Note: the PDK is modified. The flow below ran on IHP SG13G2 with a modified .lib file, in which the cells' delays, pin capacitances and power were randomly rescaled. The results are therefore not those of the original IHP SG13G2. The other PDK files (.lef, .gds, wire RC) are unchanged.

## config.mk

```make
export PLATFORM = ihp-sg13g2
export DESIGN_NAME = eth_10g_tx_st_ctrl_arbiter_flat
export DESIGN_NICKNAME = d
export VERILOG_FILES = /design/src/rtl/eth_10g_tx_st_ctrl_arbiter_if.sv /design/src/rtl/eth_10g_tx_st_ctrl_arbiter.sv /design/src/flat_wrapper.sv
export SDC_FILE = /design/constraint.sdc
export NUM_CORES = 1
export LEC_CHECK = 0
export ABC_CLOCK_PERIOD_IN_PS = 800
export BUFFER_PORTS_ARGS = -buffer_cell sg13g2_buf_2
export CAP_MARGIN = 10
export CORE_AREA = 18 18 113 106
export DETAILED_ROUTE_END_ITERATION = 12
export DIE_AREA = 0 0 131 124
export HOLD_SLACK_MARGIN = 0.06
export LIB_FILES = /design/modified/sg13g2_stdcell_typ_1p20V_25C.lib
export PLACE_DENSITY = 0.77
export SLEW_MARGIN = 40
export SYNTH_ARGS = -nofsm -noshare
export SYNTH_HDL_FRONTEND = slang
export SYNTH_SLANG_ARGS = --single-unit
export TNS_END_PERCENT = 1
```

## constraint.sdc

```tcl
create_clock -name clk -period 0.8 [get_ports clk]
set_input_delay 0.04 -clock clk [delete_from_list [all_inputs] [get_ports clk]]
set_output_delay 0.04 -clock clk [all_outputs]
set_load 0.1 [all_outputs]
```

## src/rtl/eth_10g_tx_st_ctrl_arbiter_if.sv

```systemverilog
// Avalon-ST bundle between the two TX sources (user data, pause/control),
// the packet-boundary arbiter and the downstream TX error adapter.
//
// Handshake: a beat transfers on a rising clk edge where valid and ready are
// both 1. A source keeps its beat (data/sop/eop/empty/error) stable while
// valid=1 and ready=0. ready may depend combinationally on valid, but valid
// never depends on ready.
//
// Signals:
//   d_*        data source    (valid/sop/eop/data/empty/error in, ready out)
//   c_*        control source (same shape as d_*)
//   out_*      merged stream to the error adapter (out_ready from downstream)
//   pause_hold 1 = do not start new data packets
//   grant_ctrl 1 while the control source owns the output
//   orphan_err sticky flag for a non-SOP beat seen while idle
//   dbg_state  arbiter FSM state (0 IDLE, 1 GNT_D, 2 GNT_C)
//   dbg_ctrl_cnt consecutive control packets sent while data was waiting
// Modports: master = sources/downstream side, slave = arbiter.
interface eth_10g_tx_st_ctrl_arbiter_if #(
  parameter int DATA_W  = 64,
  parameter int EMPTY_W = 3,
  parameter int ERR_W   = 1
);
  logic               d_ready;
  logic               d_valid;
  logic               d_sop;
  logic               d_eop;
  logic [DATA_W-1:0]  d_data;
  logic [EMPTY_W-1:0] d_empty;
  logic [ERR_W-1:0]   d_error;

  logic               c_ready;
  logic               c_valid;
  logic               c_sop;
  logic               c_eop;
  logic [DATA_W-1:0]  c_data;
  logic [EMPTY_W-1:0] c_empty;
  logic [ERR_W-1:0]   c_error;

  logic               out_ready;
  logic               out_valid;
  logic               out_sop;
  logic               out_eop;
  logic [DATA_W-1:0]  out_data;
  logic [EMPTY_W-1:0] out_empty;
  logic [ERR_W-1:0]   out_error;

  logic               pause_hold;
  logic               grant_ctrl;
  logic               orphan_err;
  logic [1:0]         dbg_state;
  logic [3:0]         dbg_ctrl_cnt;

  modport master (
    input  d_ready, c_ready, out_valid, out_sop, out_eop, out_data, out_empty, out_error,
    input  grant_ctrl, orphan_err, dbg_state, dbg_ctrl_cnt,
    output d_valid, d_sop, d_eop, d_data, d_empty, d_error,
    output c_valid, c_sop, c_eop, c_data, c_empty, c_error,
    output out_ready, pause_hold
  );

  modport slave (
    output d_ready, c_ready, out_valid, out_sop, out_eop, out_data, out_empty, out_error,
    output grant_ctrl, orphan_err, dbg_state, dbg_ctrl_cnt,
    input  d_valid, d_sop, d_eop, d_data, d_empty, d_error,
    input  c_valid, c_sop, c_eop, c_data, c_empty, c_error,
    input  out_ready, pause_hold
  );
endinterface

```

## src/rtl/eth_10g_tx_st_ctrl_arbiter.sv

```systemverilog
// Packet-boundary arbiter for the 10G MAC TX Avalon-ST path. Merges the user
// data stream and the pause/control frame stream into one 64-bit stream in
// front of the TX error adapter.
//
// Ports:
//   clk      TX clock, all logic on the rising edge
//   reset_n  asynchronous active-low reset
//   st       slave side of eth_10g_tx_st_ctrl_arbiter_if (both sources,
//            merged output, pause_hold, grant_ctrl, orphan_err, debug state)
//
// Control packets win over data, data is not started while pause_hold is
// high, and after MAX_CTRL_BURST control packets sent while data waits the
// next pick goes to data. The grant is registered; the output is a
// combinational mux of the granted source.
module eth_10g_tx_st_ctrl_arbiter #(
  parameter int DATA_W         = 64,
  parameter int EMPTY_W        = 3,
  parameter int ERR_W          = 1,
  parameter int MAX_CTRL_BURST = 4
) (
  input logic                        clk,
  input logic                        reset_n,
  eth_10g_tx_st_ctrl_arbiter_if.slave st
);

  typedef enum logic [1:0] {
    IDLE  = 2'd0,
    GNT_D = 2'd1,
    GNT_C = 2'd2
  } state_t;

  localparam logic [3:0] MAX_CNT = 4'(MAX_CTRL_BURST);

  state_t             state;
  state_t             state_nxt;
  state_t             pick;
  logic [3:0]         ctrl_cnt;
  logic [3:0]         ctrl_cnt_nxt;
  logic               orphan_q;
  logic               orphan_nxt;

  logic               d_rdy;
  logic               c_rdy;
  logic               mux_valid;
  logic               mux_sop;
  logic               mux_eop;
  logic [DATA_W-1:0]  mux_data;
  logic [EMPTY_W-1:0] mux_empty;
  logic [ERR_W-1:0]   mux_error;

  logic               d_wait;
  logic               cw;
  logic               dw;
  logic               starve;
  logic               d_eop_acc;
  logic               c_eop_acc;
  logic               orphan_seen;

  // Output mux and source readies.
  always_comb begin
    d_rdy     = 1'b0;
    c_rdy     = 1'b0;
    mux_valid = 1'b0;
    mux_sop   = 1'b0;
    mux_eop   = 1'b0;
    mux_data  = '0;
    mux_empty = '0;
    mux_error = '0;
    case (state)
      GNT_D: begin
        d_rdy     = st.out_ready;
        mux_valid = st.d_valid;
        mux_sop   = st.d_sop;
        mux_eop   = st.d_eop;
        mux_data  = st.d_data;
        mux_empty = st.d_empty;
        mux_error = st.d_error;
      end
      GNT_C: begin
        c_rdy     = st.out_ready;
        mux_valid = st.c_valid;
        mux_sop   = st.c_sop;
        mux_eop   = st.c_eop;
        mux_data  = st.c_data;
        mux_empty = st.c_empty;
        mux_error = st.c_error;
      end
      default: begin
        // Idle: a mid-packet beat with no owner is swallowed so the source
        // cannot wedge the arbiter. reset_n gating keeps ready low in reset.
        d_rdy = reset_n & st.d_valid & ~st.d_sop;
        c_rdy = reset_n & st.c_valid & ~st.c_sop;
      end
    endcase
  end

  assign d_wait      = st.d_valid & st.d_sop;
  assign cw          = st.c_valid & st.c_sop;
  assign dw          = d_wait & ~st.pause_hold;
  assign d_eop_acc   = (state == GNT_D) & st.d_valid & st.out_ready & st.d_eop;
  assign c_eop_acc   = (state == GNT_C) & st.c_valid & st.out_ready & st.c_eop;
  assign orphan_seen = (state == IDLE) &
                       ((st.d_valid & ~st.d_sop) | (st.c_valid & ~st.c_sop));

  // Burst counter and arbitration. starve looks at the count including the
  // control EOP accepted this cycle, so the MAX_CTRL_BURST-th control packet
  // is the last one before waiting data is served.
  always_comb begin
    ctrl_cnt_nxt = ctrl_cnt;
    if (d_eop_acc) begin
      ctrl_cnt_nxt = '0;
    end else if (c_eop_acc) begin
      if (!d_wait) begin
        ctrl_cnt_nxt = '0;
      end else if (ctrl_cnt < MAX_CNT) begin
        ctrl_cnt_nxt = ctrl_cnt + 4'd1;
      end
    end

    starve = (ctrl_cnt_nxt == MAX_CNT);

    // cw/dw are taken straight from the source pins, including a beat being
    // accepted this cycle: a single-beat packet keeps the grant for its
    // source's next packet.
    if (dw && starve) begin
      pick = GNT_D;
    end else if (cw) begin
      pick = GNT_C;
    end else if (dw) begin
      pick = GNT_D;
    end else begin
      pick = IDLE;
    end

    state_nxt = state;
    if (state == IDLE || d_eop_acc || c_eop_acc) begin
      state_nxt = pick;
    end

    orphan_nxt = orphan_q | orphan_seen;
  end

  always_ff @(posedge clk or negedge reset_n) begin
    if (!reset_n) begin
      state    <= IDLE;
      ctrl_cnt <= '0;
      orphan_q <= 1'b0;
    end else begin
      state    <= state_nxt;
      ctrl_cnt <= ctrl_cnt_nxt;
      orphan_q <= orphan_nxt;
    end
  end

  assign st.d_ready      = d_rdy;
  assign st.c_ready      = c_rdy;
  assign st.out_valid    = mux_valid;
  assign st.out_sop      = mux_sop;
  assign st.out_eop      = mux_eop;
  assign st.out_data     = mux_data;
  assign st.out_empty    = mux_empty;
  assign st.out_error    = mux_error;
  assign st.grant_ctrl   = (state == GNT_C);
  assign st.orphan_err   = orphan_q;
  assign st.dbg_state    = state;
  assign st.dbg_ctrl_cnt = ctrl_cnt;

endmodule

```

## src/flat_wrapper.sv

```systemverilog
// flat-port wrapper written by rule: the top's interface ports become plain ports
module eth_10g_tx_st_ctrl_arbiter_flat 
#(
  parameter int DATA_W         = 64,
  parameter int EMPTY_W        = 3,
  parameter int ERR_W          = 1,
  parameter int MAX_CTRL_BURST = 4
)
  (clk, reset_n, st_d_ready, st_c_ready, st_out_valid, st_out_sop, st_out_eop, st_out_data, st_out_empty, st_out_error, st_grant_ctrl, st_orphan_err, st_dbg_state, st_dbg_ctrl_cnt, st_d_valid, st_d_sop, st_d_eop, st_d_data, st_d_empty, st_d_error, st_c_valid, st_c_sop, st_c_eop, st_c_data, st_c_empty, st_c_error, st_out_ready, st_pause_hold);
  eth_10g_tx_st_ctrl_arbiter_if #(.DATA_W(DATA_W), .EMPTY_W(EMPTY_W), .ERR_W(ERR_W)) st_i ();
  input logic clk;
  input logic reset_n;
  output wire logic [$bits(st_i.d_ready)-1:0] st_d_ready;
  output wire logic [$bits(st_i.c_ready)-1:0] st_c_ready;
  output wire logic [$bits(st_i.out_valid)-1:0] st_out_valid;
  output wire logic [$bits(st_i.out_sop)-1:0] st_out_sop;
  output wire logic [$bits(st_i.out_eop)-1:0] st_out_eop;
  output wire logic [$bits(st_i.out_data)-1:0] st_out_data;
  output wire logic [$bits(st_i.out_empty)-1:0] st_out_empty;
  output wire logic [$bits(st_i.out_error)-1:0] st_out_error;
  output wire logic [$bits(st_i.grant_ctrl)-1:0] st_grant_ctrl;
  output wire logic [$bits(st_i.orphan_err)-1:0] st_orphan_err;
  output wire logic [$bits(st_i.dbg_state)-1:0] st_dbg_state;
  output wire logic [$bits(st_i.dbg_ctrl_cnt)-1:0] st_dbg_ctrl_cnt;
  input wire logic [$bits(st_i.d_valid)-1:0] st_d_valid;
  input wire logic [$bits(st_i.d_sop)-1:0] st_d_sop;
  input wire logic [$bits(st_i.d_eop)-1:0] st_d_eop;
  input wire logic [$bits(st_i.d_data)-1:0] st_d_data;
  input wire logic [$bits(st_i.d_empty)-1:0] st_d_empty;
  input wire logic [$bits(st_i.d_error)-1:0] st_d_error;
  input wire logic [$bits(st_i.c_valid)-1:0] st_c_valid;
  input wire logic [$bits(st_i.c_sop)-1:0] st_c_sop;
  input wire logic [$bits(st_i.c_eop)-1:0] st_c_eop;
  input wire logic [$bits(st_i.c_data)-1:0] st_c_data;
  input wire logic [$bits(st_i.c_empty)-1:0] st_c_empty;
  input wire logic [$bits(st_i.c_error)-1:0] st_c_error;
  input wire logic [$bits(st_i.out_ready)-1:0] st_out_ready;
  input wire logic [$bits(st_i.pause_hold)-1:0] st_pause_hold;
  assign st_d_ready = st_i.d_ready;
  assign st_c_ready = st_i.c_ready;
  assign st_out_valid = st_i.out_valid;
  assign st_out_sop = st_i.out_sop;
  assign st_out_eop = st_i.out_eop;
  assign st_out_data = st_i.out_data;
  assign st_out_empty = st_i.out_empty;
  assign st_out_error = st_i.out_error;
  assign st_grant_ctrl = st_i.grant_ctrl;
  assign st_orphan_err = st_i.orphan_err;
  assign st_dbg_state = st_i.dbg_state;
  assign st_dbg_ctrl_cnt = st_i.dbg_ctrl_cnt;
  assign st_i.d_valid = st_d_valid;
  assign st_i.d_sop = st_d_sop;
  assign st_i.d_eop = st_d_eop;
  assign st_i.d_data = st_d_data;
  assign st_i.d_empty = st_d_empty;
  assign st_i.d_error = st_d_error;
  assign st_i.c_valid = st_c_valid;
  assign st_i.c_sop = st_c_sop;
  assign st_i.c_eop = st_c_eop;
  assign st_i.c_data = st_c_data;
  assign st_i.c_empty = st_c_empty;
  assign st_i.c_error = st_c_error;
  assign st_i.out_ready = st_out_ready;
  assign st_i.pause_hold = st_pause_hold;
  eth_10g_tx_st_ctrl_arbiter #(.DATA_W(DATA_W), .EMPTY_W(EMPTY_W), .ERR_W(ERR_W), .MAX_CTRL_BURST(MAX_CTRL_BURST)) u_core (.clk(clk), .reset_n(reset_n), .st(st_i));
endmodule
```

## ihp-sg13g2_excerpts/config.mk

```make
# Some lines of ihp-sg13g2/config.mk
# A value set with ?= is a default, which the design's own settings replace.
export DONT_USE_CELLS += \
sg13g2_lgcp_1 \
sg13g2_sighold \
sg13g2_slgcp_1 \
sg13g2_dfrbp_2
export IO_PLACER_V ?= Metal2
export IO_PLACER_H ?= Metal3
export CORE_MARGIN ?= 17.5
export PLACE_DENSITY ?= 0.65
export MIN_ROUTING_LAYER    ?= Metal2
export MAX_ROUTING_LAYER    ?= Metal5
```

## ihp-sg13g2_excerpts/tech.lef

```lef
# Some lines of ihp-sg13g2/lef/sg13g2_tech.lef
LAYER Metal2
  TYPE ROUTING ;
  DIRECTION VERTICAL ;
  PITCH 0.48 ;
  WIDTH 0.20 ;
END Metal2
LAYER Metal3
  TYPE ROUTING ;
  DIRECTION HORIZONTAL ;
  PITCH 0.42 ;
  WIDTH 0.20 ;
END Metal3
LAYER Metal4
  TYPE ROUTING ;
  DIRECTION VERTICAL ;
  PITCH 0.48 ;
  WIDTH 0.20 ;
END Metal4
LAYER Metal5
  TYPE ROUTING ;
  DIRECTION HORIZONTAL ;
  PITCH 0.42 ;
  WIDTH 0.20 ;
END Metal5
# Some lines of ihp-sg13g2/lef/sg13g2_stdcell.lef
SITE CoreSite
  CLASS CORE ;
  SIZE 0.48 BY 3.78 ;
END CoreSite
```

## ihp-sg13g2_excerpts/setRC.tcl

```tcl
# Some lines of ihp-sg13g2/setRC.tcl
# kohm/um and pF/um, for estimates until the routed wires are extracted.
set_layer_rc -layer Metal2 -resistance 2.53519E-03 -capacitance 1.69121E-04
set_layer_rc -layer Metal3 -resistance 1.54329E-03 -capacitance 1.82832E-04
set_layer_rc -layer Metal4 -resistance 6.31424E-04 -capacitance 1.66454E-04
set_layer_rc -layer Metal5 -resistance 6.84051E-04 -capacitance 8.57431E-05
set_wire_rc -signal -resistance 2.07259E-03 -capacitance 1.73072E-04
set_wire_rc -clock -resistance 2.48603E-03 -capacitance 1.44812E-04
```

## ihp-sg13g2_excerpts/modified/cells.lib

```liberty
/* modified .lib (not the original values) */
/* An excerpt, not the whole library; the values are the modified ones that the flow read. Cells:
   for some kinds of gate, the type with the most instances after synthesis of the first run. Some
   cells of the worst setup path after synthesis of the first run are included. Some of that path's
   arcs have their delay table, with only the index points near the path's slews and loads. Where
   several tables fit an arc's edges, the slowest sets its delay; tables that set no delay on this
   path are left out. The other tables are samples, cut to their first index points. Everything else
   is left out. */
/* /design/modified/sg13g2_stdcell_typ_1p20V_25C.lib (modified) */
library (sg13g2_stdcell_typ_1p20V_25C) {
  delay_model : table_lookup;
  capacitive_load_unit (1,pf);
  leakage_power_unit : "1pW";
  time_unit : "1ns";
  voltage_unit : "1V";
  nom_voltage : 1.2;
  power_lut_template (POWER_7x7ds1) {
    variable_1 : input_transition_time;
    variable_2 : total_output_net_capacitance;
  }
  lu_table_template (TIMING_DELAY_7x7ds1) {
    variable_1 : input_net_transition;
    variable_2 : total_output_net_capacitance;
  }
  power_lut_template (passive_POWER_7x1ds1) {
    variable_1 : input_transition_time;
  }
  cell (sg13g2_a22oi_1) {
    area : 10.8486;
    cell_leakage_power : 84.7077;
    pin (Y) {
      direction : "output";
      function : "!((A1*A2)+(B1*B2))";
      timing () {
        related_pin : "A2";
        timing_sense : negative_unate;
        timing_type : combinational;
        when : "(A1 * B1)";
        cell_fall (TIMING_DELAY_7x7ds1) {
          index_1 ("0.174, 0.3294");
          index_2 ("0.001, 0.0234, 0.039");
          values ( \
            "0.0664032, 0.14294, 0.18781", \
            "0.0860662, 0.179127, 0.229122" \
          );
        }
      }
      internal_power () {
        related_pin : "B2";
        rise_power (POWER_7x7ds1) {
          index_1 ("0.0186, 0.0966");
          index_2 ("0.001, 0.0234, 0.039");
          values ( \
            "0.00416912, 0.0045628, 0.00454379", \
            "0.00374248, 0.00419849, 0.00429583" \
          );
        }
      }
    }
    pin (A1) {
      direction : "input";
      capacitance : 0.00270014;
    }
    pin (A2) {
      direction : "input";
      capacitance : 0.00269325;
    }
    pin (B1) {
      direction : "input";
      capacitance : 0.00264295;
    }
    pin (B2) {
      direction : "input";
      capacitance : 0.00262339;
    }
  }
  cell (sg13g2_and2_1) {
    area : 9.072;
    cell_leakage_power : 99.0792;
    pin (X) {
      direction : "output";
      function : "(A*B)";
      timing () {
        related_pin : "A";
        timing_sense : positive_unate;
        timing_type : combinational;
        cell_rise (TIMING_DELAY_7x7ds1) {
          index_1 ("0.0186, 0.0966");
          index_2 ("0.001, 0.0234");
          values ( \
            "0.0490601, 0.0999607", \
            "0.0728805, 0.124501" \
          );
        }
      }
    }
    pin (A) {
      direction : "input";
      capacitance : 0.00231373;
    }
    pin (B) {
      direction : "input";
      capacitance : 0.00230787;
    }
  }
  cell (sg13g2_buf_2) {
    area : 9.072;
    cell_leakage_power : 157.944;
    pin (X) {
      direction : "output";
      function : "A";
      timing () {
        related_pin : "A";
        timing_sense : positive_unate;
        timing_type : combinational;
        cell_rise (TIMING_DELAY_7x7ds1) {
          index_1 ("0.0186, 0.0966, 0.174");
          index_2 ("0.001, 0.0468, 0.078, 0.1296, 0.216");
          values ( \
            "0.0515828, 0.116106, 0.15637, 0.222565, 0.33333", \
            "0.0860277, 0.151545, 0.191765, 0.257914, 0.368466", \
            "0.108314, 0.175195, 0.215476, 0.281707, 0.392297" \
          );
        }
      }
    }
    pin (A) {
      direction : "input";
      capacitance : 0.00193825;
    }
  }
  cell (sg13g2_buf_8) {
    area : 23.5872;
    pin (X) {
      direction : "output";
      function : "A";
      timing () {
        related_pin : "A";
        timing_sense : positive_unate;
        timing_type : combinational;
        cell_fall (TIMING_DELAY_7x7ds1) {
          index_1 ("0.0966, 0.174, 0.3294, 0.6408");
          index_2 ("0.001, 0.1872");
          values ( \
            "0.0921822, 0.153595", \
            "0.114942, 0.178346", \
            "0.14782, 0.215721", \
            "0.192846, 0.269453" \
          );
        }
      }
    }
    pin (A) {
      direction : "input";
      capacitance : 0.00633868;
    }
  }
  cell (sg13g2_dfrbpq_1) {
    area : 48.9888;
    cell_leakage_power : 234.837;
    pin (Q) {
      direction : "output";
      function : "IQ";
      timing () {
        related_pin : "CLK";
        timing_sense : non_unate;
        timing_type : rising_edge;
        cell_fall (TIMING_DELAY_7x7ds1) {
          index_1 ("0.0186, 0.0966");
          index_2 ("0.108, 0.18");
          values ( \
            "0.249765, 0.349935", \
            "0.273511, 0.373971" \
          );
        }
      }
    }
    pin (CLK) {
      direction : "input";
      capacitance : 0.0026035;
      internal_power () {
        rise_power (passive_POWER_7x1ds1) {
          index_1 ("0.0186, 0.0966, 0.174");
          values ( \
            "0.0194424, 0.0187625, 0.0188089" \
          );
        }
      }
    }
    pin (D) {
      direction : "input";
      capacitance : 0.00133444;
    }
    pin (RESET_B) {
      direction : "input";
      capacitance : 0.00478146;
    }
    ff (IQ,IQN) {
      clear : "RESET_B'";
      clocked_on : "CLK";
      next_state : "D";
    }
  }
  cell (sg13g2_inv_1) {
    area : 5.4432;
    cell_leakage_power : 42.8422;
    pin (Y) {
      direction : "output";
      function : "!(A)";
      timing () {
        related_pin : "A";
        timing_sense : negative_unate;
        timing_type : combinational;
        cell_rise (TIMING_DELAY_7x7ds1) {
          index_1 ("0.0186, 0.0966");
          index_2 ("0.039, 0.0648, 0.108");
          values ( \
            "0.0986655, 0.153627, 0.245557", \
            "0.132703, 0.187842, 0.279855" \
          );
        }
      }
      internal_power () {
        related_pin : "A";
        rise_power (POWER_7x7ds1) {
          index_1 ("0.0186, 0.0966, 0.174");
          index_2 ("0.001, 0.0234");
          values ( \
            "0.00233829, 0.0030069", \
            "0.0023376, 0.00263471", \
            "0.00262016, 0.00254893" \
          );
        }
      }
    }
    pin (A) {
      direction : "input";
      capacitance : 0.00255203;
    }
  }
  cell (sg13g2_nand2_1) {
    area : 7.2576;
    cell_leakage_power : 51.1847;
    pin (Y) {
      direction : "output";
      function : "!(A*B)";
      timing () {
        related_pin : "A";
        timing_sense : negative_unate;
        timing_type : combinational;
        cell_rise (TIMING_DELAY_7x7ds1) {
          index_1 ("0.0186, 0.0966");
          index_2 ("0.001, 0.0234");
          values ( \
            "0.0147667, 0.0564592", \
            "0.0284086, 0.0841834" \
          );
        }
      }
    }
    pin (A) {
      direction : "input";
      capacitance : 0.00300137;
    }
    pin (B) {
      direction : "input";
      capacitance : 0.00309724;
    }
  }
  cell (sg13g2_nor2b_1) {
    area : 9.072;
    cell_leakage_power : 85.9703;
    pin (Y) {
      direction : "output";
      function : "!(A+!B_N)";
      timing () {
        related_pin : "A";
        timing_sense : negative_unate;
        timing_type : combinational;
        cell_rise (TIMING_DELAY_7x7ds1) {
          index_1 ("0.0186, 0.0966, 0.174");
          index_2 ("0.001, 0.0234");
          values ( \
            "0.0226061, 0.107576", \
            "0.0372826, 0.13015", \
            "0.0451944, 0.151553" \
          );
        }
      }
    }
    pin (A) {
      direction : "input";
      capacitance : 0.00210491;
    }
    pin (B_N) {
      direction : "input";
      capacitance : 0.00163147;
    }
  }
  cell (sg13g2_o21ai_1) {
    area : 9.072;
    cell_leakage_power : 117.775;
    pin (Y) {
      direction : "output";
      function : "!((A1+A2)*B1)";
      timing () {
        related_pin : "A1";
        timing_sense : negative_unate;
        timing_type : combinational;
        cell_rise (TIMING_DELAY_7x7ds1) {
          index_1 ("0.0186, 0.0966");
          index_2 ("0.001, 0.0234, 0.039");
          values ( \
            "0.0380997, 0.127467, 0.188661", \
            "0.0543485, 0.145938, 0.207293" \
          );
        }
      }
    }
    pin (A1) {
      direction : "input";
      capacitance : 0.00269724;
    }
    pin (A2) {
      direction : "input";
      capacitance : 0.00267248;
    }
    pin (B1) {
      direction : "input";
      capacitance : 0.0025677;
    }
  }
  cell (sg13g2_or2_2) {
    area : 10.8864;
    cell_leakage_power : 90.7843;
    pin (X) {
      direction : "output";
      function : "(A+B)";
      timing () {
        related_pin : "A";
        timing_sense : positive_unate;
        timing_type : combinational;
        cell_rise (TIMING_DELAY_7x7ds1) {
          index_1 ("0.0186, 0.0966");
          index_2 ("0.001, 0.0468, 0.078");
          values ( \
            "0.0399464, 0.0829122, 0.109105", \
            "0.0648732, 0.1083, 0.134482" \
          );
        }
      }
    }
    pin (A) {
      direction : "input";
      capacitance : 0.00211224;
    }
    pin (B) {
      direction : "input";
      capacitance : 0.00196392;
    }
  }
  cell (sg13g2_xnor2_1) {
    area : 14.5152;
    cell_leakage_power : 97.3835;
    pin (Y) {
      direction : "output";
      function : "!(A^B)";
      timing () {
        related_pin : "A";
        timing_sense : non_unate;
        timing_type : combinational;
        cell_rise (TIMING_DELAY_7x7ds1) {
          index_1 ("0.0186, 0.0966");
          index_2 ("0.001, 0.0234");
          values ( \
            "0.0320937, 0.109985", \
            "0.0483433, 0.128964" \
          );
        }
      }
    }
    pin (A) {
      direction : "input";
      capacitance : 0.00399147;
    }
    pin (B) {
      direction : "input";
      capacitance : 0.0036127;
    }
  }
}
```

(results with the modified .lib)
# == Word-level counts from Yosys, hierarchy flattened ==
# Index checks and enable logic that the tools add are counted.
# word_totals
register_bits,7
input_bits,146
word_cells,48
# op_classes
add_sub_neg,1
order_cmp,1
eq_ne,3
n_mux,15
bitwise_logic,21
reduce_logical,4
# ops
operator,n
64-bit case mux with 2 select lines,1
1-bit bitwise AND,16
4-bit two-way mux,4
1-bit case mux with 2 select lines,6
3-bit case mux with 2 select lines,1
"4-bit by 1-bit adder with 4-bit output, second input constant",1
"4-bit by 3-bit equality test with 1-bit output, second input constant",1
"4-bit by 3-bit < comparator with 1-bit output, second input constant",1
2-bit two-way mux,2
1-bit NOT,3
"2-bit by 1-bit equality test with 1-bit output, second input constant",1
"2-bit equality test, second input constant",1
2-bit zero test,1
1-bit logical OR,2
1-bit bitwise OR,2
1-bit logical AND,1
1-bit two-way mux,1

# == Logic depth before layout (Yosys ltp) ==
# Gate-level depths: netlist of the first run.
# depth
depth_word,9
depth_mapped,6
ltp_nobuf,5

# == Least setup slack after synthesis of the first run ==
# Ideal clock, no wire load.
# synth_path
path_kind,register to output
from,register u_core.state[0] (netlist: u_core.st.dbg_state[0])
to,output port st_out_data[53]
arrival_time_ns,1.034
slack_ns,-0.274
stages_incl_launch_ff,7
path_buffers,3
path_cell_list,dfrbpq_1 -> buf_8 -> nor2b_1 -> buf_2 -> buf_2 -> a22oi_1 -> inv_1
# synth_between
elab_chain_len,2
word_cells_on_any_way,3
# synth_lines
element,line,source
"start, declared",eth_10g_tx_st_ctrl_arbiter.sv:34,state_t state;
"start signal, assigned",eth_10g_tx_st_ctrl_arbiter.sv:149,state <= state_nxt;
2-bit equality test,n/a,
named net st_grant_ctrl,flat_wrapper.sv:21,output wire logic [$bits(st_i.grant_ctrl)-1:0] st_grant_ctrl;
64-bit case mux with 2 select lines,eth_10g_tx_st_ctrl_arbiter.sv:69,case (state)
"end, declared",flat_wrapper.sv:18,output wire logic [$bits(st_i.out_data)-1:0] st_out_data;
# The timed path passes the listed nets, and every way through them passes these cells.

# == Worst setup path in the final report of the first run ==
# layout_path
from,register u_core.state[0] (netlist: u_core.st.dbg_state[0])
to,output port st_out_data[7]
# layout_between
elab_chain_len,2
word_cells_on_any_way,3
# layout_lines
element,line
2-bit equality test or 2-bit by 1-bit equality test with 1-bit output (tied branches),eth_10g_tx_st_ctrl_arbiter.sv:69
64-bit case mux with 2 select lines *,eth_10g_tx_st_ctrl_arbiter.sv:69
# Every way passes the cells marked *; elsewhere a longest branch is shown, timed or not.

# == The excerpt's cells in the synthesized netlist of the first run ==
# synth_cell_usage
lib_cell,n,area_um2
inv_1,75,408.2
a22oi_1,72,781.1
buf_2,16,145.2
dfrbpq_1,7,342.9
nor2b_1,6,54.4
o21ai_1,5,45.4
nand2_1,5,36.3
buf_8,2,47.2
xnor2_1,2,29.0
and2_1,2,18.1
or2_2,1,10.9
types not in the excerpt (11),26,272.2
all cells,219,2190.9

# == Cell delays on the worst setup path before layout of the first run ==
# Ideal clock, no wire load.
# synth_path_start
path_kind,register to output
launch_clk_at_ns,0.0000
# synth_path_arcs
lib_cell,pins,edges,in_slew_ns,fanout,load_cap_pF,cell_delay_ns,t_out_ns
dfrbpq_1,CLK -> Q,rise -> fall,0.0000,3,0.1085,0.2448,0.2448
buf_8,A -> X,fall -> fall,0.2096,10,0.0250,0.1308,0.3756
nor2b_1,A -> Y,fall -> rise,0.0302,1,0.0020,0.0285,0.4041
buf_2,A -> X,rise -> rise,0.0253,9,0.0193,0.0803,0.4845
buf_2,A -> X,rise -> rise,0.0466,10,0.1246,0.2289,0.7134
a22oi_1,A2 -> Y,rise -> fall,0.2404,1,0.0025,0.0804,0.7938
inv_1,A -> Y,fall -> rise,0.0461,1,0.1000,0.2406,1.0344
# synth_capture
arrival_time_ns,1.0344
required_ns,0.7600
slack_ns,-0.2744

(results with the modified .lib)
==> run metrics, run 1 <==
Setup-failing EPs final=0; CTS tree=built; P_sw=~8.6 mW; yosys stat area=0.00219 mm2; clock root buffer master=buf_4; Hold Path Sink=u_core.st.dbg_state[1]$_DFFE_PN0P_; critical path capture point type=primary output; initial antenna violation count=0; FF+latch count, synth=7; Max clock buf depth=2; CP Data Arrival Time=between 0.7 and 0.8 ns; Crit path largest cell delay=0.13 ns; Setup Buffers After CTS=0; worst min-delay path class=in2reg; Clock transition at path regs=0.03 ns; CTS buffer count=3; DR WL Metal3=between 5000 and 6000 um; Avg WL per Cell=32.0 um; Mapped Cells=around 220; Reg2Reg Depth=5; core area=just over 0.008 mm2; Hold Crit Depth=4; worst skew pair latency=0.15 ns; share of cells above drive strength 1=around three fifths; Yosys top cell by area=a22oi_1; Post-Syn Nets=365; pin count of the biggest net entering global routing=9; # DRC=0; die area=0.0162 mm2; vias in the first global route=between 2,000 and 3,000; Avg Inst Size Synth=10.0 um2; top_reg_cell synth=dfrbpq_1; share of the synthesized area in the top cell type=a little over a third; Commonest cells post-synth=inv_1, a22oi_1, buf_2; Routed WL=~15,000 um; worst vdd ir=63.2 mV; post-place setup slack=0.0216 ns; Clock Sinks=7; yosys warns=1; power share of the combinational group=90.9%; maxcap violations=0; cell with the most instances after synthesis=inv_1; gpl congestion=0.621; power per cell area=3070 mW/mm2; RSZ-0062 raised after global routing=true; Least-Margin Pin Slew=0.205 ns; min Tclk post-route=between 0.7 and 0.8 ns; routed length on Metal2=8100 um; Seq pwr share=roughly 7%; via/cell ratio=5.64; register area share after synthesis=15.7%; Worst R2R End=u_core.st.dbg_state[0]$_DFFE_PN0P_; CP required=0.76 ns; Switching Fraction=49.2%; GR Overflow Total=0; Mapped Area=0.00219 mm2; ranking of synthesized cells by area=a22oi_1, inv_1, dfrbpq_1; run status=finished clean; Slew Viols, Final=0; highest routed layer=Metal4; Lkg Pwr=168 nW; CP max stage cell=dfrbpq_2; H-Tree Level Count=1; worst hold path startpoint=st_c_sop; antenna cells=0; io pins=227; endpoints failing hold=0; Setup CP Type=reg2out; area post-placement=0.00435 mm2; post-route setup slack=about 0.0074 ns; max-fanout violation count=0; DR pass1 iterations=4; IO Port Bufs=between 200 and 250; HPWL Detailed=roughly 11,000 um; net count reported at finish=just over 600; f_max=~1300 MHz; worst hold slack=0.0845 ns; CP startpoint kind=flop; Initial Utilization=26.7%; vias=about 2,600; Final Instance Area=0.00572 mm2; reg-to-reg startpoint=u_core.st.dbg_state[0]$_DFFE_PN0P_; Netlist cell types=22; Total Routing Usage GR=a little under an eighth; Core Rows=23; routed wl Metal4=1100 um; antenna-violating nets left=0; synth-to-layout area growth=161%; global-route wire length before repair=20,500 um; Tcrit/Tclk final=99.1%; Final Total Pwr=about 18 mW; tap cells=0; skew final=about 0.0032 ns; clock power share=2.1%; die height=between 100 and 150 um; relative slew slack=91.8%; CP cell instances=nor2b_2 > buf_2 > buf_4 > a22oi_1 > inv_1 > buf_8; R2R setup slack=0.14 ns; Die Width=131 um; internal power=8.92 mW; Final Util=69.6%; maximum fanout along the worst path=6; Starting DRT DRC Count=180
[cell usage in the layout (no fill, tap or decap), drive strengths merged]
| cell type | Yosys | layout |
|---|---|---|
| a21oi | 4 | 4 |
| nand4 | 2 | 2 |
| a22oi | 72 | 72 |
| inv | 75 | 75 |
| nand3 | 4 | 4 |
| and2 | 2 | 2 |
| dlygate4sd3 | 0 | 2 |
| nor4 | 2 | 2 |
| nor2 | 6 | 6 |
| and4 | 1 | 1 |
| nor3 | 2 | 2 |
| nand2 | 5 | 5 |
| nor2b | 6 | 6 |
| xnor2 | 2 | 2 |
| nand2b | 1 | 1 |
| dfrbpq | 7 | 7 |
| nand3b | 2 | 2 |
| buf | 18 | 265 |
| o21ai | 5 | 5 |
| xor2 | 1 | 1 |
| or2 | 2 | 2 |
[worst max path at each step]
stage / start / end / slack (ns) / cells after the start
3_5_place_dp: u_core.st.dbg_state[0]$_DFFE_PN0P_ / st_out_data[50] / 0.02 / 6
5_1_grt: u_core.st.dbg_state[0]$_DFFE_PN0P_ / st_out_data[7] / -0.04 / 6
2_1_floorplan: u_core.st.dbg_state[0]$_DFFE_PN0P_ / st_out_data[10] / -0.16 / 6
3_3_place_gp: u_core.st.dbg_state[0]$_DFFE_PN0P_ / st_out_data[55] / 0.07 / 6
6_report: u_core.st.dbg_state[0]$_DFFE_PN0P_ / st_out_data[7] / 0.007 / 6
4_1_cts: u_core.st.dbg_state[1]$_DFFE_PN0P_ / st_out_data[52] / -0.03 / 6
[stage by stage]
stage               TNS [ns]  instances
CTS                   -0.214        468
detailed placement         0        462
floorplan             -10.79        219
finish                     0        468
global placement           0        462
global route          -0.201        468
[layer usage]
layer	up-vias	track usage, %
Metal5	-	0
Metal4	0	0.700
Metal3	131	15.9
Metal2	1265	32.5
Metal1	1242	-
[worst max-delay path, delay by kind of cell (launching register included)]
family          cells  cell delay (ns)
compound gates      1             0.05
buf+inv             4             0.34
simple gates        1             0.09
flops               1             0.13
[kinds of logic after synthesis]
family	synth area share [%]
buf+inv	27.4
compound gates	39.4
simple gates	15.6
flops	15.7
xor+xnor	1.99
[power by group through the flow]
stage | sequential, mW | combinational (mW) | clock (mW)
floorplan | 1.66 | 7.99 | 0
global placement | 1.22 | 11.0 | 0
detailed placement | 1.22 | 11.1 | 0
CTS | 1.22 | 14.7 | 0.378
global route | 1.24 | 16.3 | 0.392
finish | 1.23 | 15.9 | 0.371
[state kept, by name, indices dropped and copies added, names as in the netlist]
| signal | flops |
|---|---|
| u_core.st.orphan_err | 1 |
| u_core.st.dbg_ctrl_cnt | 4 |
| u_core.st.dbg_state | 2 |
[layout make-up]
type                            instances  area, um2
Clock buffer                            4       58.1
Timing Repair Buffer                  263       3630
Fill cell                             362       2500
Inverter                               75        432
Sequential cell                         7        347
Multi-Input combinational cell        119       1260
[what timing repair did]
action / CTS / global route
endpoints found under the setup margin: 68 / 74
hold buffers: 2 / 0
endpoints found under the hold margin: 3 / 0
resized for setup: 140 / 45
No activity file was read; power rests on OpenSTA's default activity.
==> inputs of run 2 (changes only) <==
--- a/config.mk
+++ b/config.mk
@@ -5,12 +5,13 @@
 export SDC_FILE = /design/constraint.sdc
 export NUM_CORES = 1
 export LEC_CHECK = 0
+export ABC_AREA = 1
 export ABC_CLOCK_PERIOD_IN_PS = 800
 export BUFFER_PORTS_ARGS = -buffer_cell sg13g2_buf_2
 export CAP_MARGIN = 10
-export CORE_AREA = 18 18 113 106
+export CORE_AREA = 18 18 115 109
 export DETAILED_ROUTE_END_ITERATION = 12
-export DIE_AREA = 0 0 131 124
+export DIE_AREA = 0 0 133 127
 export HOLD_SLACK_MARGIN = 0.06
 export LIB_FILES = /design/modified/sg13g2_stdcell_typ_1p20V_25C.lib
 export PLACE_DENSITY = 0.77
(results with the modified .lib)
==> run metrics, run 2 <==
run status=complete, but fails checks; failing checks=setup timing; maximum fanout along the worst path=7 (+1); Max clock buf depth=2 (unchanged); Cell Count, Final, Fillers Out=543 (+16%); P_sw=3.94 mW (-54%); Die Width=133 um (+1.5%); number of flip-flops in the largest register=4 (unchanged); worst vdd ir=11.1 mV (-82%); antenna-violating nets left=0 (unchanged); register area share after synthesis=13.8% (-1.8 points); most common cell after layout, fill and taps aside=buf_2; most frequent cells in the layout=buf_2, inv_1, o21ai_1; CP required=0.76 ns (about the same); reg-to-reg startpoint=u_core.st.dbg_state[0]$_DFFE_PN0P_; CTS tree=built; die height=127 um (+2.4%); worst min-delay path class=in2reg; post-route setup slack=-0.0248 ns (-0.0322 ns); die area=0.0169 mm2 (+4.0%); tap cells=0 (unchanged); power share of the combinational group=82.8% (-8.1 points); vias in the first global route=2,584 (+1.5%); Least-Margin Pin Slew=0.209 ns (+0.00368 ns); CP startpoint kind=flop; power per cell area=1400 mW/mm2 (-54%); maxcap violations=0 (unchanged); Starting DRT DRC Count=130 (-28%); skew final=0.00185 ns (-0.00138 ns); RSZ-0062 raised after global routing=true; FF+latch count, synth=7 (unchanged); filler instances=389 (+7.5%); min Tclk post-route=0.825 ns (+0.0322 ns); Avg Inst Size Synth=8.61 um2 (-14%); relative slew slack=91.7% (-0.15 points); synth-to-layout area growth=141%; net count reported at finish=690 (+12%); Setup-failing EPs final=2 (+2); Yosys top cell by area=o21ai_1; Core Rows=23 (unchanged); # DRC=0 (unchanged); initial antenna violation count=0 (unchanged); worst skew pair latency=0.14 ns (about the same); gpl congestion=0.621 (about the same); placed insts=536 (+16%); Setup CP Type=reg2out; GR Overflow Total=0 (unchanged); Routed WL=14,500 um (-3.3%); Final Total Pwr=8.36 mW (-52%); internal power=4.42 mW (-50%); max-fanout violation count=0 (unchanged); HPWL Detailed=11,100 um (+0.54%); CTS buffer count=3 (unchanged); yosys warns=1 (unchanged); antenna cells=0 (unchanged); global-route wire length before repair=20,200 um (-1.5%); Tcrit/Tclk final=103% (+4.0 points); Mapped Area=0.00248 mm2 (+13%); ranking of synthesized cells by area=o21ai_1, nand2_1, inv_1; f_max=1210 MHz (-3.9%); Worst Setup SP=u_core.st.dbg_state[1]$_DFFE_PN0P_; Avg WL per Cell=26.7 um (-17%); endpoints failing hold=0 (unchanged); Mapped Cells=288 (+32%); share of cells above drive strength 1=49.0% (-10 points); Lkg Pwr=161 nW (-3.7%); top_reg_cell synth=dfrbpq_1; Slew Viols, Final=0 (unchanged); H-Tree Level Count=1 (unchanged); Switching Fraction=47.1% (-2.1 points); core area=0.00839 mm2 (+2.0%); CP Data Arrival Time=0.78 ns (+0.03 ns); critical path capture point type=primary output; R2R setup slack=0.16 ns (+0.02 ns); clock power share=4.3% (+2.2 points); cell with the most instances after synthesis=inv_1; vias=2,774 (+5.2%); Netlist cell types=20 (-9.1%); worst hold path startpoint=st_c_valid; Initial Utilization=29.6% (+2.9 points); Clock transition at path regs=0.03 ns (about the same); DR pass1 iterations=4 (unchanged); Clock Sinks=7 (unchanged); pin count of the biggest net entering global routing=9 (unchanged); via/cell ratio=5.11 (-9.4%); Seq pwr share=12.8% (+5.8 points); Commonest cells post-synth=inv_1, o21ai_1, nand2_1; io pins=227 (unchanged); clock root buffer master=buf_4; Total Routing Usage GR=11.1% (-0.63 points); IO Port Bufs=226 (unchanged); Post-Syn Nets=434 (+19%); share of the synthesized area in the top cell type=28.2% (-7.5 points)
run 2: cell types whose count changed in the layout (fill, tap and decap cells not counted), moves of 8 or more:
cell,previous run,this run
inv_2,13,0
inv_1,62,79
buf_1,7,15
o21ai_1,5,77
a22oi_1,72,0
nand2_1,5,76
run 2: worst paths after layout:
path                       cells after the start                            endpoint
setup reg to reg                               9  u_core.st.dbg_state[0]$_DFFE_PN0P_
max in group asynchronous                      2      u_core.st.orphan_err$_DFF_PN0_
hold / removal                                 3  u_core.st.dbg_state[1]$_DFFE_PN0P_
min in group asynchronous                      2  u_core.st.dbg_state[1]$_DFFE_PN0P_
setup / recovery                               7                          st_c_ready
hold reg to reg                                1      u_core.st.orphan_err$_DFF_PN0_
run 2: routing by layer:
metal | global-route usage, % | wire length (um) | part of all wire (%)
Metal4 | 0.512 | 963 | 6.7
Metal2 | 30.7 | 7760 | 54
Metal3 | 15.3 | 5750 | 40
Metal5 | 0 | 0 | 0
run 2: repair_timing:
item,in CTS,in global routing
endpoints found under the setup margin,72,74
resized for setup,142,33
gates cloned,0,0
setup buffers,0,2
hold buffers,1,0
pin swaps,0,7
hold endpoints to repair,1,0
run 2: worst max-delay path, stage by stage (launching register included):
cell and delay (ns):
dfrbpq_2 0.13, inv_1 0.03, nor2_2 0.06, buf_4 0.11
buf_1 0.10, nand2b_1 0.07, o21ai_1 0.05, buf_8 0.10
run 2: cell families (layout without fill, tap and decap cells):
group / Yosys count / in the layout / share of synthesized area (%)
xor+xnor: 1 / 1 / 0.585
buf+inv: 96 / 351 / 23.0
compound gates: 78 / 78 / 28.7
simple gates: 106 / 106 / 33.9
flops: 7 / 7 / 13.8
run 2: cell type report:
| class | count | area, um2 | area share [%] |
|---|---|---|---|
| clock buffers | 4 | 58.1 | 0.971 |
| inverters | 81 | 452 | 7.55 |
| multi-input cells | 185 | 1570 | 26.3 |
| flip-flops and latches | 7 | 347 | 5.79 |
| repair buffers | 266 | 3550 | 59.4 |
run 2: metrics by stage:
stage	cell area [um2]	hold WS, ns	TNS (ns)	worst slack (ns)	util, %
final	5980	0.0603	-0.0436	-0.0248	71.3
after global placement	4700	0.169	0	0.0314	56.0
after CTS	5740	0.0614	-0.127	-0.0211	68.4
after floorplan	2550	0.101	-4.38	-0.0656	-
after global routing	5980	0.0666	-0.865	-0.0678	71.3
after detailed placement	4700	0.172	0	0.0127	56.0
run 2: power groups by stage:
| stage | Sequential [mW] | Clock, mW | Combinational [mW] |
|---|---|---|---|
| finish | 1.07 | 0.363 | 6.92 |
| global route | 1.08 | 0.388 | 7.12 |
| CTS | 1.07 | 0.367 | 6.56 |
| detailed placement | 1.08 | 0 | 5.00 |
| global placement | 1.08 | 0 | 4.96 |
| floorplan | 1.36 | 0 | 3.32 |
==> inputs of run 3 (changes only) <==
--- a/config.mk
+++ b/config.mk
@@ -6,15 +6,16 @@
 export NUM_CORES = 1
 export LEC_CHECK = 0
 export ABC_AREA = 1
-export ABC_CLOCK_PERIOD_IN_PS = 800
+export ABC_CLOCK_PERIOD_IN_PS = 810
 export BUFFER_PORTS_ARGS = -buffer_cell sg13g2_buf_2
 export CAP_MARGIN = 10
-export CORE_AREA = 18 18 115 109
+export CORE_AREA = 18 18 110 104
 export DETAILED_ROUTE_END_ITERATION = 12
-export DIE_AREA = 0 0 133 127
+export DIE_AREA = 0 0 128 122
 export HOLD_SLACK_MARGIN = 0.06
 export LIB_FILES = /design/modified/sg13g2_stdcell_typ_1p20V_25C.lib
-export PLACE_DENSITY = 0.77
+export PLACE_DENSITY = 0.81
+export SKIP_CTS_REPAIR_TIMING = 1
 export SLEW_MARGIN = 40
 export SYNTH_ARGS = -nofsm -noshare
 export SYNTH_HDL_FRONTEND = slang
==> constraint.sdc (replaced) <==
create_clock -name clk -period 0.81 [get_ports clk]
set_input_delay 0.0405 -clock clk [delete_from_list [all_inputs] [get_ports clk]]
set_output_delay 0.0405 -clock clk [all_outputs]
set_load 0.1 [all_outputs]
(results with the modified .lib)
==> run metrics, run 3 (same netlist as run 2, synthesis figures left out) <==
run status=complete, but fails checks; failing checks=setup timing; H-Tree Level Count=1 (unchanged); GR Overflow Total=0 (unchanged); clock power share=4.4% (about the same); Final Total Pwr=8.42 mW (+0.80%); Setup-failing EPs final=3 (+1); worst min-delay path class=in2reg; Starting DRT DRC Count=178 (+37%); most used cell, CP=buf_8; Setup CP Type=reg2out; RSZ-0062 raised after global routing=true; maxcap violations=0 (unchanged); Total Routing Usage GR=9.98% (-1.1 points); Clock Sinks=7 (unchanged); antenna-violating nets left=0 (unchanged); io pins=227 (unchanged); HPWL Detailed=11,200 um (+0.65%); Core Rows=22 (-4.3%); CTS tree=built; share of cells above drive strength 1=49.1% (+0.090 points); CTS buffer count=3 (unchanged); IO Port Bufs=226 (unchanged); vias=2,892 (+4.3%); power per cell area=1410 mW/mm2 (+0.61%); Clock transition at path regs=0.03 ns (about the same); worst skew pair latency=0.15 ns (about the same); max-fanout violation count=0 (unchanged); CP cell instances=inv_1 > nor2_2 > buf_8 > buf_2 > nand2_1 > o21ai_1 > buf_8; clock root buffer master=buf_4; # DRC=0 (unchanged); endpoints failing hold=0 (unchanged); Switching Fraction=46.8% (-0.31 points); power share of the combinational group=83.0% (+0.2 points); maximum fanout along the worst path=7 (unchanged); CP max stage cell=dfrbpq_2; gpl congestion=0.613 (-1.2%); worst vdd ir=28.1 mV (+150%); pin count of the biggest net entering global routing=9 (unchanged); post-place setup slack=0.0234 ns (+0.0107 ns); number of flip-flops in the largest register=4 (unchanged); Initial Utilization=32.5% (+3.0 points); CP Data Arrival Time=0.78 ns (about the same); P_sw=3.94 mW (+0.14%); min Tclk post-route=between 0.8 and 0.9 ns; DR pass1 iterations=4 (unchanged); Lkg Pwr=139 nW (-14%); Seq pwr share=12.6% (-0.2 points); die area=0.0156 mm2 (-7.5%); Routed WL=15,200 um (+5.3%); Avg WL per Cell=28.1 um (+5.5%); Final Util=78.6% (+7.3 points); Die Width=128 um (-3.8%); tap cells=0 (unchanged); CP required=0.77 ns (about the same); initial antenna violation count=0 (unchanged); critical path capture point type=primary output; core area=0.00762 mm2 (-9.1%); Least-Margin Pin Slew=0.202 ns (-0.00667 ns); Slew Viols, Final=0 (unchanged); f_max=1220 MHz; internal power=4.48 mW (+1.4%); net count reported at finish=689 (-0.14%); synth-to-layout area growth=142%; most common cell after layout, fill and taps aside=buf_2; post-route setup slack=-0.00839 ns (+0.0164 ns); Tcrit/Tclk final=101%; skew final=0.000727 ns (-0.00113 ns); vias in the first global route=2,394 (-7.4%); most frequent cells in the layout=buf_2, inv_1, o21ai_1; die height=122 um (-3.9%); antenna cells=0 (unchanged); Crit path largest cell delay=0.13 ns (about the same); relative slew slack=91.9% (+0.27 points); global-route wire length before repair=17,000 um (-16%); Max clock buf depth=2 (unchanged); CP startpoint kind=flop; via/cell ratio=5.34 (+4.4%)
==> run 3: final cells by class <==
type | instances | area [um2]
repair buffers | 265 | 3560
inverters | 81 | 452
fillers | 305 | 1630
multi-input cells | 185 | 1570
clock buffers | 4 | 58.1
flip-flops and latches | 7 | 347
==> run 3: final timing paths <==
check,startpoint,end,slack (ns),cells past startpoint
setup / recovery,u_core.st.dbg_state[1]$_DFFE_PN0P_,st_out_data[41],-0.008,7
hold / removal,st_d_sop,u_core.st.orphan_err$_DFF_PN0_,0.07,3
setup reg to reg,u_core.st.dbg_state[0]$_DFFE_PN0P_,u_core.st.dbg_state[0]$_DFFE_PN0P_,0.07,10
hold reg to reg,u_core.st.orphan_err$_DFF_PN0_,u_core.st.orphan_err$_DFF_PN0_,0.18,1
max in group asynchronous,reset_n,u_core.st.dbg_ctrl_cnt[1]$_DFF_PN0_,0.58,2
min in group asynchronous,reset_n,u_core.st.dbg_state[0]$_DFFE_PN0P_,0.21,2
==> run 3: worst max-delay path, delay by kind of cell (launching register included) <==
| kind | cells | cell delay [ns] |
|---|---|---|
| AOI/OAI and AO/OA | 1 | 0.04 |
| buffers and inverters | 4 | 0.33 |
| DFF | 1 | 0.13 |
| and+or+nand+nor | 2 | 0.12 |
==> run 3: power by group through the flow <==
stage                     logic (mW)  registers [mW]  clock network, mW
after floorplan                 3.28            1.34                  0
after global placement          4.92            1.06                  0
after detailed placement        4.96            1.06                  0
after CTS                       4.97            1.06              0.367
after global routing            7.16            1.07              0.384
final                           6.99            1.06              0.367
==> run 3: metal layers <==
layer	up-vias	wire (um)	share of wire, %	global-route usage (%)
Metal4	2	1170	7.7	0
Metal5	-	35	0.23	0
Metal3	178	5710	37	14.8
Metal2	1330	8320	55	26.7
Metal1	1382	-	-	-
==> run 3: per-stage QoR <==
stage               setup TNS [ns]  hold slack (ns)  instances  instance area [um2]
floorplan                    -3.69            0.102        288                 2550
global placement                 0            0.168        536                 4710
detailed placement               0            0.170        536                 4710
CTS                          -6.26           0.0455        540                 4770
global route                 -1.31           0.0694        542                 5990
finish                     -0.0169           0.0750        542                 5990
